[src/rtl/alu_link_pkg.sv]
// Shared definitions for the UART ALU command link: FSM states and the
// on-wire byte order used by both the client and the responder.
package alu_link_pkg;

    typedef enum logic [1:0] {
        IDLE,
        SEND,
        WAIT_TX,
        WAIT_RX
    } state_t;

    localparam int N_CMD_BYTES = 3;
    localparam int IDX_W       = $clog2(N_CMD_BYTES);

    typedef logic [IDX_W-1:0] byte_idx_t;

    localparam byte_idx_t BYTE_A    = byte_idx_t'(0);
    localparam byte_idx_t BYTE_B    = byte_idx_t'(1);
    localparam byte_idx_t BYTE_OP   = byte_idx_t'(2);
    localparam byte_idx_t LAST_BYTE = byte_idx_t'(N_CMD_BYTES - 1);

endpackage

[src/rtl/uart_alu_client.sv]
// Host-side initiator for the UART ALU protocol: sends A, B, op as three
// bytes through uart_tx, then waits (bounded) for one result byte from uart_rx.
module uart_alu_client
    import alu_link_pkg::*;
#(
    parameter int NB_DATA        = 8,
    parameter int NB_ALU_OP      = 6,
    parameter int TIMEOUT_CYCLES = 2_000_000
) (
    input  logic                 i_clk,
    input  logic                 i_reset,
    input  logic                 i_req_valid,
    input  logic [NB_DATA-1:0]   i_req_data_A,
    input  logic [NB_DATA-1:0]   i_req_data_B,
    input  logic [NB_ALU_OP-1:0] i_req_op,
    output logic                 o_req_ready,
    output logic [NB_DATA-1:0]   o_tx_data,
    output logic                 o_tx_start,
    input  logic                 i_tx_done,
    input  logic [NB_DATA-1:0]   i_rx_data,
    input  logic                 i_rx_done,
    output logic [NB_DATA-1:0]   o_res_data,
    output logic                 o_res_valid,
    output logic                 o_timeout,
    output logic                 o_busy
);

    localparam int CNT_W = (TIMEOUT_CYCLES > 1) ? $clog2(TIMEOUT_CYCLES) : 1;
    localparam logic [CNT_W-1:0] CNT_LAST = CNT_W'(TIMEOUT_CYCLES - 1);

    state_t               state;
    state_t               state_next;
    logic [NB_DATA-1:0]   a_q;
    logic [NB_DATA-1:0]   b_q;
    logic [NB_ALU_OP-1:0] op_q;
    byte_idx_t            idx;
    logic [CNT_W-1:0]     cnt;
    logic                 last_byte;
    logic                 cnt_done;

    function automatic logic [NB_DATA-1:0] cmd_byte(
        input byte_idx_t            sel,
        input logic [NB_DATA-1:0]   a,
        input logic [NB_DATA-1:0]   b,
        input logic [NB_ALU_OP-1:0] op
    );
        case (sel)
            BYTE_A:  return a;
            BYTE_B:  return b;
            BYTE_OP: return NB_DATA'(op);
            default: return '0;
        endcase
    endfunction

    assign last_byte = (idx == LAST_BYTE);
    assign cnt_done  = (cnt == CNT_LAST);

    always_ff @(posedge i_clk or posedge i_reset) begin
        if (i_reset) begin
            state <= IDLE;
        end else begin
            state <= state_next;
        end
    end

    always_comb begin
        state_next = state;
        case (state)
            IDLE:    if (i_req_valid) state_next = SEND;
            SEND:    state_next = WAIT_TX;
            WAIT_TX: if (i_tx_done) state_next = last_byte ? WAIT_RX : SEND;
            WAIT_RX: if (i_rx_done || cnt_done) state_next = IDLE;
            default: state_next = IDLE;
        endcase
    end

    always_comb begin
        o_req_ready = (state == IDLE);
        o_busy      = (state != IDLE);
        o_tx_start  = (state == SEND);
    end

    // o_tx_data is loaded on entry to SEND so it stays stable through WAIT_TX.
    always_ff @(posedge i_clk or posedge i_reset) begin
        if (i_reset) begin
            a_q         <= '0;
            b_q         <= '0;
            op_q        <= '0;
            idx         <= '0;
            cnt         <= '0;
            o_tx_data   <= '0;
            o_res_data  <= '0;
            o_res_valid <= 1'b0;
            o_timeout   <= 1'b0;
        end else begin
            o_res_valid <= 1'b0;
            o_timeout   <= 1'b0;
            case (state)
                IDLE: begin
                    if (i_req_valid) begin
                        a_q       <= i_req_data_A;
                        b_q       <= i_req_data_B;
                        op_q      <= i_req_op;
                        idx       <= BYTE_A;
                        o_tx_data <= i_req_data_A;
                    end
                end
                WAIT_TX: begin
                    if (i_tx_done) begin
                        if (!last_byte) begin
                            idx       <= idx + 1'b1;
                            o_tx_data <= cmd_byte(idx + 1'b1, a_q, b_q, op_q);
                        end else begin
                            cnt <= '0;
                        end
                    end
                end
                WAIT_RX: begin
                    // A result arriving on the terminal count still wins.
                    if (i_rx_done) begin
                        o_res_data  <= i_rx_data;
                        o_res_valid <= 1'b1;
                    end else if (cnt_done) begin
                        o_timeout <= 1'b1;
                    end else begin
                        cnt <= cnt + 1'b1;
                    end
                end
                default: ;
            endcase
        end
    end

endmodule

[config.mk]
export PLATFORM = asap7
export DESIGN_NAME = uart_alu_client
export DESIGN_NICKNAME = d
export VERILOG_FILES = /design/src/rtl/alu_link_pkg.sv /design/src/rtl/uart_alu_client.sv
export SDC_FILE = /design/constraint.sdc
export NUM_CORES = 1
export LEC_CHECK = 0
export BUFFER_PORTS_ARGS = -buffer_cell BUFx2_ASAP7_75t_R
export CAP_MARGIN = 40
export CORE_MARGIN = 1.2
export CORE_UTILIZATION = 40
export CORNER = TC
export CTS_BUF_LIST = BUFx8_ASAP7_75t_R BUFx16f_ASAP7_75t_R
export DETAILED_ROUTE_END_ITERATION = 6
export SKIP_LAST_GASP = 1
export SLEW_MARGIN = 10
export SYNTH_ARGS = -nofsm -noshare
export SYNTH_HDL_FRONTEND = slang
export SYNTH_SLANG_ARGS = --single-unit
[constraint.sdc]
# times in ps, capacitances in fF
create_clock -name i_clk -period 545 [get_ports i_clk]
set_clock_uncertainty 10 [all_clocks]
set_input_delay 109 -clock i_clk [delete_from_list [all_inputs] [get_ports i_clk]]
set_output_delay 109 -clock i_clk [all_outputs]
set_load 10 [all_outputs]
==> run metrics, run 1 <==
width of the die=13.88 µm; num ports=56; endpoints failing hold=0; Top FF cell, synth=DFFASRHQNx1; crit path kind=reg2reg; LEAKAGE=41.44 nW; Layout area overhead=18.57%; max frequency=2520 MHz; Slew headroom=0.2981; All-Layer GR Usage=0.06847; number of diodes=0; crit path buf inv count=0; CTS max path bufs=2; Synth area leader=DFFASRHQNx1; TNS Setup=0 ps; Crit path required time=582 ps; Critical Path Start Type=flop; DR pass1 iterations=3; status=finished clean; delay-heaviest family, CP=simple AND/OR/NAND/NOR gates; Peak VDD IR=2.920 mV; PostCTS Resize Cnt=0; GRT overflow=0; DR iter-0 viols=86; clock slew at reported path FFs=15 ps; Inst Count DP=561; worst-path cell chain=OR5x1 > OR2x2 > OR4x1 > AND2x2 > AO221x1; CTS Sinks=65; Post-Synthesis Cells=382; die area=192.6 µm²; worst slew pin tran=224.6 ps; postcts setup bufs=0; Die Span Y=13.88 µm; CTS tree=done; Post-DRT Antenna Nets=0; total of warnings raised by yosys=1; vias in the first global route=3,607; RSZ-0062 raised after global routing=false; fin crit period=396.8 ps; top cell type's share of synthesized area=0.4676; Data arrival, critical path=433 ps; worst-skew pair later-pin latency=53 ps; Final Non-Filler Cells=577; Crit-path slowest cell=OR4x1; Via-to-Cell Ratio=6.738; dpl hpwl=720.7 µm; crit share post-route=0.7281; CTS Buf Count=9; CTS Hold Bufs=0; final setup fails=0; pwr/cell area=11,430 nW/µm²; Hold Crit Class=reg2reg; row cnt=41; Slew Viols, Final=0; Max-cap violations=0; core box area=126.1 µm²; worst-path fanout max=28; WL/cell=1.821 µm; post-place setup slack=144.1 ps; first-pass GRT wire length=1730 µm; largest cells by area after synthesis=DFFASRHQNx1 47%, OA21x2 7.9%, AO21x1 7.8%; # port buffers=55; crit path setup slack, layout=148.2 ps; H-tree depth=3; final wirelength=1051 µm; post-synthesis sequential area ratio=0.4676; register bit total from synthesis=65; commonest cells after routing, fill and taps aside=65 x DFFASRHQNx1, 65 x TIEHIx1, 55 x BUFx2, 51 x INVx1, 47 x AO21x1; mapped cell area=52.69 µm²; synth unique cells=33; ys async rst share=1.000; Final GP Congestion=0.5344; Final nets=525; share of layout cells above drive strength 1=0.2970; drt drc=0; Root Buffer=BUFx8; Initial Utilization=0.4178; critical path endpoint category=flop; Vias=3,888; syn avg cell area=0.1379 µm²; largest net degree at the start of global routing=52; CP max stage delay=97 ps
## through the flow
stage	power, mW	util	instance area, µm²	hold WS, ps
floorplan	0.5435	-	55.49	45.73
global placement	0.5886	0.4772	60.19	49.55
detailed placement	0.5903	0.4772	60.19	48.52
CTS	0.7186	0.4953	62.48	49.23
global route	0.7417	0.4953	62.48	51.01
finish	0.7142	0.4953	62.48	48.18
## synth_stat cells, types with 3 or more instances
cell type / count
AND5x1: 6
AO22x2: 3
DFFASRHQNx1: 65
INVx1: 51
BUFx2: 22
NOR3x1: 3
OR3x1: 11
OR2x2: 5
OA211x2: 7
AO32x1: 13
AO21x1: 47
OR4x1: 6
AND3x1: 3
OR5x1: 3
AND4x1: 9
NOR2x1: 28
OA21x2: 41
AND2x2: 10
NAND2x1: 29
## final cells by class
| cell class | instances | area (µm²) |
|---|---|---|
| clock inverter | 5 | 0.3645 |
| tie | 65 | 2.843 |
| tap | 82 | 2.391 |
| fill | 699 | 63.66 |
| multi-input combinational | 240 | 23.79 |
| timing repair buffer | 58 | 4.272 |
| clock buffer | 11 | 1.925 |
| inverter | 51 | 2.245 |
| sequential | 65 | 24.64 |
## sequential cells by signal, indices dropped and copies added, names as in the netlist
| register | count |
|---|---|
| a_q | 8 |
| b_q | 8 |
| cnt | 21 |
| idx | 2 |
| o_res_data | 8 |
| o_res_valid | 1 |
| o_timeout | 1 |
| o_tx_data | 8 |
| op_q | 6 |
| state | 2 |
## cells by family after synthesis
logic type / synth area share
flops: 0.4676
compound gates: 0.2377
other cells: 0.0008301
simple gates: 0.2139
buf+inv: 0.07997
## final timing paths
| kind | from | end | depth (start not counted) | slack, ps |
|---|---|---|---|---|
| min in group asynchronous | i_reset | o_tx_data[2] | 2 | 96 |
| hold / removal | cnt[4] | cnt[4] | 1 | 48 |
| setup / recovery | cnt[3] | cnt[10] | 5 | 148 |
| max in group asynchronous | i_reset | cnt[11] | 3 | 309 |
| hold reg to reg | cnt[4] | cnt[4] | 1 | 48 |
| setup reg to reg | cnt[3] | cnt[10] | 5 | 148 |
## power by group
group / total, mW / internal [mW] / switching, mW
registers: 0.239 / 0.195 / 0.0441
logic: 0.348 / 0.148 / 0.201
clock network: 0.127 / 0.0716 / 0.0554
## layer usage
metal,vias up,routed length [µm],GRT usage
M1,1468,-,-
M2,2197,462,0.1666
M3,190,466,0.1240
M4,33,86,0.02206
M5,0,36,0.02624
M6,0,0,0
M7,-,0,0
No activity file was read; power rests on OpenSTA's default activity.
==> run 2: changes to the inputs <==
==> constraint.sdc (replaced) <==
# times in ps, capacitances in fF
create_clock -name i_clk -period 380 [get_ports i_clk]
set_clock_uncertainty 10 [all_clocks]
set_input_delay 76 -clock i_clk [delete_from_list [all_inputs] [get_ports i_clk]]
set_output_delay 76 -clock i_clk [all_outputs]
set_load 10 [all_outputs]
==> run 2 against run 1 <==
Clock-buffer cell count is 1 lower. Sequential share of layout area is 0.17 points lower. Die area stayed put. Critical path type unchanged. Critical path depth is 1 higher. Global-route usage hardly changed. Clock power is 25% higher. Final cell count is 0.69% higher. Combinational power is 49% higher. Design area is 0.44% higher. Worst hold slack worse by 12 ps.
==> run metrics, run 2 (synthesized netlist as in run 1, its figures left out) <==
Slew Viols, Final=0; fin crit period=356.2 ps; worst hold margin=36.28 ps; share of layout cells above drive strength 1=0.3006; largest net degree at the start of global routing=66; crit share post-route=0.9374; Initial Utilization=0.4178; CP max stage delay=72 ps; Reg with most FFs=cnt; drt drc=0; worst-skew pair later-pin latency=53 ps; Via-to-Cell Ratio=6.585; commonest cells after routing, fill and taps aside=65 x DFFASRHQNx1, 65 x TIEHIx1, 55 x BUFx2, 52 x INVx1, 47 x AO21x1; Crit path required time=405 ps; number of diodes=0; Post-DRT Antenna Nets=0; core box area=126.1 µm²; M3 routed wirelength=471 µm; Critical Path Start Type=flop; TNS Setup=0 ps; pwr/cell area=16,070 nW/µm²; crit path kind=reg2reg; logic gate share of total power=0.513; width of the die=13.88 µm; status=finished clean; Data arrival, critical path=381 ps; Int Pwr=0.5873 mW; Clock power frac=0.157; worst-path cell chain=OR5x1 > BUFx3 > OA21x2 > NOR2x1 > AO32x1 > OA21x2; LEAKAGE=42.21 nW; # port buffers=55; DR iter-0 viols=67; max FFs per register=21; endpoints failing hold=0; Crit-path slowest cell=DFFASRHQNx1; M2 WL=462 µm; register share of total power=0.330; die area=192.6 µm²; max frequency=2807 MHz; All-Layer GR Usage=0.06875; CTS Hold Bufs=0; worst-path fanout max=18; clock slew at reported path FFs=14 ps; first-pass GRT wire length=1704 µm; Die Span Y=13.88 µm; GRT overflow=0; CTS tree=done; Final GP Congestion=0.5600; CTS max path bufs=2; num ports=56; final setup fails=0; CTS Sinks=65; Max-cap violations=0; dpl hpwl=766.3 µm; RSZ-0062 raised after global routing=false; Hold Crit Class=in2reg; vias in the first global route=3,527; sw power=0.4212 mW; Slew headroom=0.6237; WL/cell=1.849 µm; worst slew pin tran=120.4 ps; Critical Path Most Common Cell=OA21x2; switching part of the total=0.4176; DR pass1 iterations=4; critical path endpoint category=flop; final wirelength=1074 µm; routed wl M4=95 µm; postcts setup bufs=0; Peak VDD IR=3.276 mV; CTS Buf Count=9; row cnt=41; H-tree depth=3; PostCTS Resize Cnt=0; Vias=3,826; Layout area overhead=19.09%; filler cell count=683; Final nets=532; Root Buffer=BUFx8
-- run 2: layout make-up --
class | instances | area [µm²] | share of cell area
sequential | 65 | 24.64 | 0.3927
multi-input combinational | 240 | 23.79 | 0.3792
inverter | 51 | 2.245 | 0.03578
tie | 65 | 2.843 | 0.04531
timing repair buffer | 65 | 4.943 | 0.07876
clock inverter | 3 | 0.1458 | 0.002323
tap | 82 | 2.391 | 0.03810
clock buffer | 10 | 1.750 | 0.02788
-- run 2: final timing paths --
kind,start,to,depth (start not counted),slack [ps]
worst max-delay path,cnt[1],cnt[19],6,24
worst min-delay path,i_req_op[0],op_q[0],2,36
worst max register to register,cnt[1],cnt[19],6,24
worst min register to register,cnt[4],cnt[4],1,49
max in group asynchronous,i_reset,cnt[3],3,279
min in group asynchronous,i_reset,o_res_data[0],3,46
-- run 2: per-layer routing --
metal	vias to the layer above	part of all wire	track usage
M1	1479	-	-
M2	2091	0.43	0.1699
M3	222	0.44	0.1174
M4	34	0.088	0.02042
M5	0	0.041	0.03477
M6	0	0	0
M7	-	0	0
-- run 2: worst max-delay path, delay by kind of cell, from the launching register on --
family,cells,cell delay (ps)
AO/OA/AOI/OAI,3,103
AND/OR/NAND/NOR,2,117
buffers and inverters,1,33
flip-flops,1,72
-- run 2: power groups by stage --
stage	combinational [mW]	clock, mW	sequential, mW
floorplan	0.457	0	0.323
global placement	0.516	0	0.336
detailed placement	0.520	0	0.336
CTS	0.520	0.163	0.333
global route	0.541	0.169	0.338
finish	0.517	0.159	0.332
-- run 2: stage by stage --
stage	util	cells	setup slack (ps)	power (mW)	instance area [µm²]
after floorplan	-	446	60.20	0.7795	55.49
after global placement	0.4825	568	35.42	0.8517	60.86
after detailed placement	0.4825	568	31.92	0.8551	60.86
after CTS	0.4975	581	28.31	1.015	62.75
after global routing	0.4975	581	12.65	1.048	62.75
final	0.4975	581	23.80	1.009	62.75
==> run 3: changes to the inputs <==
--- a/config.mk
+++ b/config.mk
@@ -7,13 +7,12 @@
 export LEC_CHECK = 0
 export BUFFER_PORTS_ARGS = -buffer_cell BUFx2_ASAP7_75t_R
 export CAP_MARGIN = 40
-export CORE_MARGIN = 1.2
 export CORE_UTILIZATION = 40
 export CORNER = TC
 export CTS_BUF_LIST = BUFx8_ASAP7_75t_R BUFx16f_ASAP7_75t_R
 export DETAILED_ROUTE_END_ITERATION = 6
+export REMOVE_ABC_BUFFERS = 1
 export SKIP_LAST_GASP = 1
-export SLEW_MARGIN = 10
 export SYNTH_ARGS = -nofsm -noshare
 export SYNTH_HDL_FRONTEND = slang
 export SYNTH_SLANG_ARGS = --single-unit
==> run 3 against run 2 <==
Non-clock buffer count stayed put. Sequential share of layout area is 0.18 points lower. Total power up 0.41%. Design area increased by 0.46%. Critical path type is now reg2out. Largest power group unchanged. Highest routed layer unchanged.
==> run metrics, run 3 (synthesized netlist as in run 1, its figures left out) <==
row cnt=42; postcts setup bufs=0; crit path kind=reg2out; commonest cells after routing, fill and taps aside=65 x DFFASRHQNx1, 65 x TIEHIx1, 55 x BUFx2, 53 x INVx1, 47 x AO21x1; worst hold margin=33.66 ps; number of diodes=0; fin crit period=337.0 ps; Data arrival, critical path=251 ps; status=finished clean; Max-cap violations=0; Initial Utilization=0.4059; endpoints failing hold=0; Layout area overhead=19.65%; Post-DRT Antenna Nets=0; max FFs per register=21; PostCTS Resize Cnt=0; num ports=56; critical path endpoint category=output pin; vias in the first global route=3,549; worst-path fanout max=10; drt drc=0; CTS Buf Count=9; RSZ-0062 raised after global routing=false; width of the die=13.48 µm; pwr/cell area=16,060 nW/µm²; Final Non-Filler Cells=586; Final GP Congestion=0.5664; WL/cell=1.805 µm; Vias=3,908; Reg with most FFs=cnt; Die Span Y=13.48 µm; Peak VDD IR=3.247 mV; worst-skew pair later-pin latency=53 ps; GRT overflow=0; Final nets=532; die area=181.6 µm²; Via-to-Cell Ratio=6.669; max frequency=2967 MHz; core box area=129.8 µm²; Critical Path Start Type=flop; TNS Setup=0 ps; CTS max path bufs=2; final wirelength=1058 µm; CTS Hold Bufs=0; CTS Sinks=65; largest net degree at the start of global routing=43; clock slew at reported path FFs=15 ps; worst slew pin tran=117.4 ps; Slew Viols, Final=0; Slew headroom=0.6332; first-pass GRT wire length=1727 µm; dpl hpwl=737.4 µm; LEAKAGE=42.67 nW; Root Buffer=BUFx8; Crit path required time=294 ps; # port buffers=55; filler cell count=716; crit share post-route=0.8869; H-tree depth=3; DR pass1 iterations=4; share of layout cells above drive strength 1=0.3028; Inst Count DP=570; CTS tree=done; All-Layer GR Usage=0.07463; DR iter-0 viols=123; Hold Crit Class=in2async; final setup fails=0
==> run 3: path summary, 6_finish.rpt <==
kind	startpoint	end	slack [ps]	depth (start not counted)
min in group i_clk	i_req_data_B[0]	b_q[0]	36	2
hold reg to reg	cnt[4]	cnt[4]	49	1
max in group asynchronous	i_reset	cnt[4]	229	3
setup / recovery	state[0]	o_busy	43	3
setup reg to reg	cnt[0]	cnt[19]	43	5
hold / removal	i_reset	o_res_data[0]	34	2
==> run 3: power breakdown <==
part / internal (mW) / leakage, nW / total, mW / switching [mW]
logic: 0.215 / 29.1 / 0.515 / 0.299
clock network: 0.0926 / 2.64 / 0.166 / 0.0739
registers: 0.279 / 11.0 / 0.331 / 0.0521
==> run 3: layer usage <==
metal / global-route usage / wire length (µm) / vias to the layer above
M1: - / - / 1482
M2: 0.1847 / 436 / 2164
M3: 0.1304 / 467 / 215
M4: 0.02318 / 109 / 47
M5: 0.03278 / 44 / 0
M6: 0 / 0 / 0
M7: 0 / 0 / -
==> run 3: area by class of cell <==
type / count / area, µm² / area share
tie: 65 / 2.843 / 0.04510
inverter: 51 / 2.245 / 0.03562
multi-input combinational: 240 / 23.79 / 0.3774
tap: 84 / 2.449 / 0.03885
clock buffer: 10 / 1.750 / 0.02775
clock inverter: 6 / 0.3208 / 0.005088
sequential: 65 / 24.64 / 0.3908
timing repair buffer: 65 / 5.001 / 0.07932
==> run 3: metrics by stage <==
step | total power, mW | util | setup slack [ps] | area [µm²]
after floorplan | 0.7622 | - | 10.96 | 53.51
after global placement | 0.8477 | 0.4697 | 53.20 | 60.97
after detailed placement | 0.8514 | 0.4697 | 50.51 | 60.97
after CTS | 1.019 | 0.4856 | 42.64 | 63.04
after global routing | 1.053 | 0.4856 | 33.96 | 63.04
final | 1.013 | 0.4856 | 42.97 | 63.04
==> run 3: critical path: stages (launching register included) <==
cell	delay [ps]
DFFASRHQNx1	90
AND2x2	50
INVx1	16
BUFx2	39
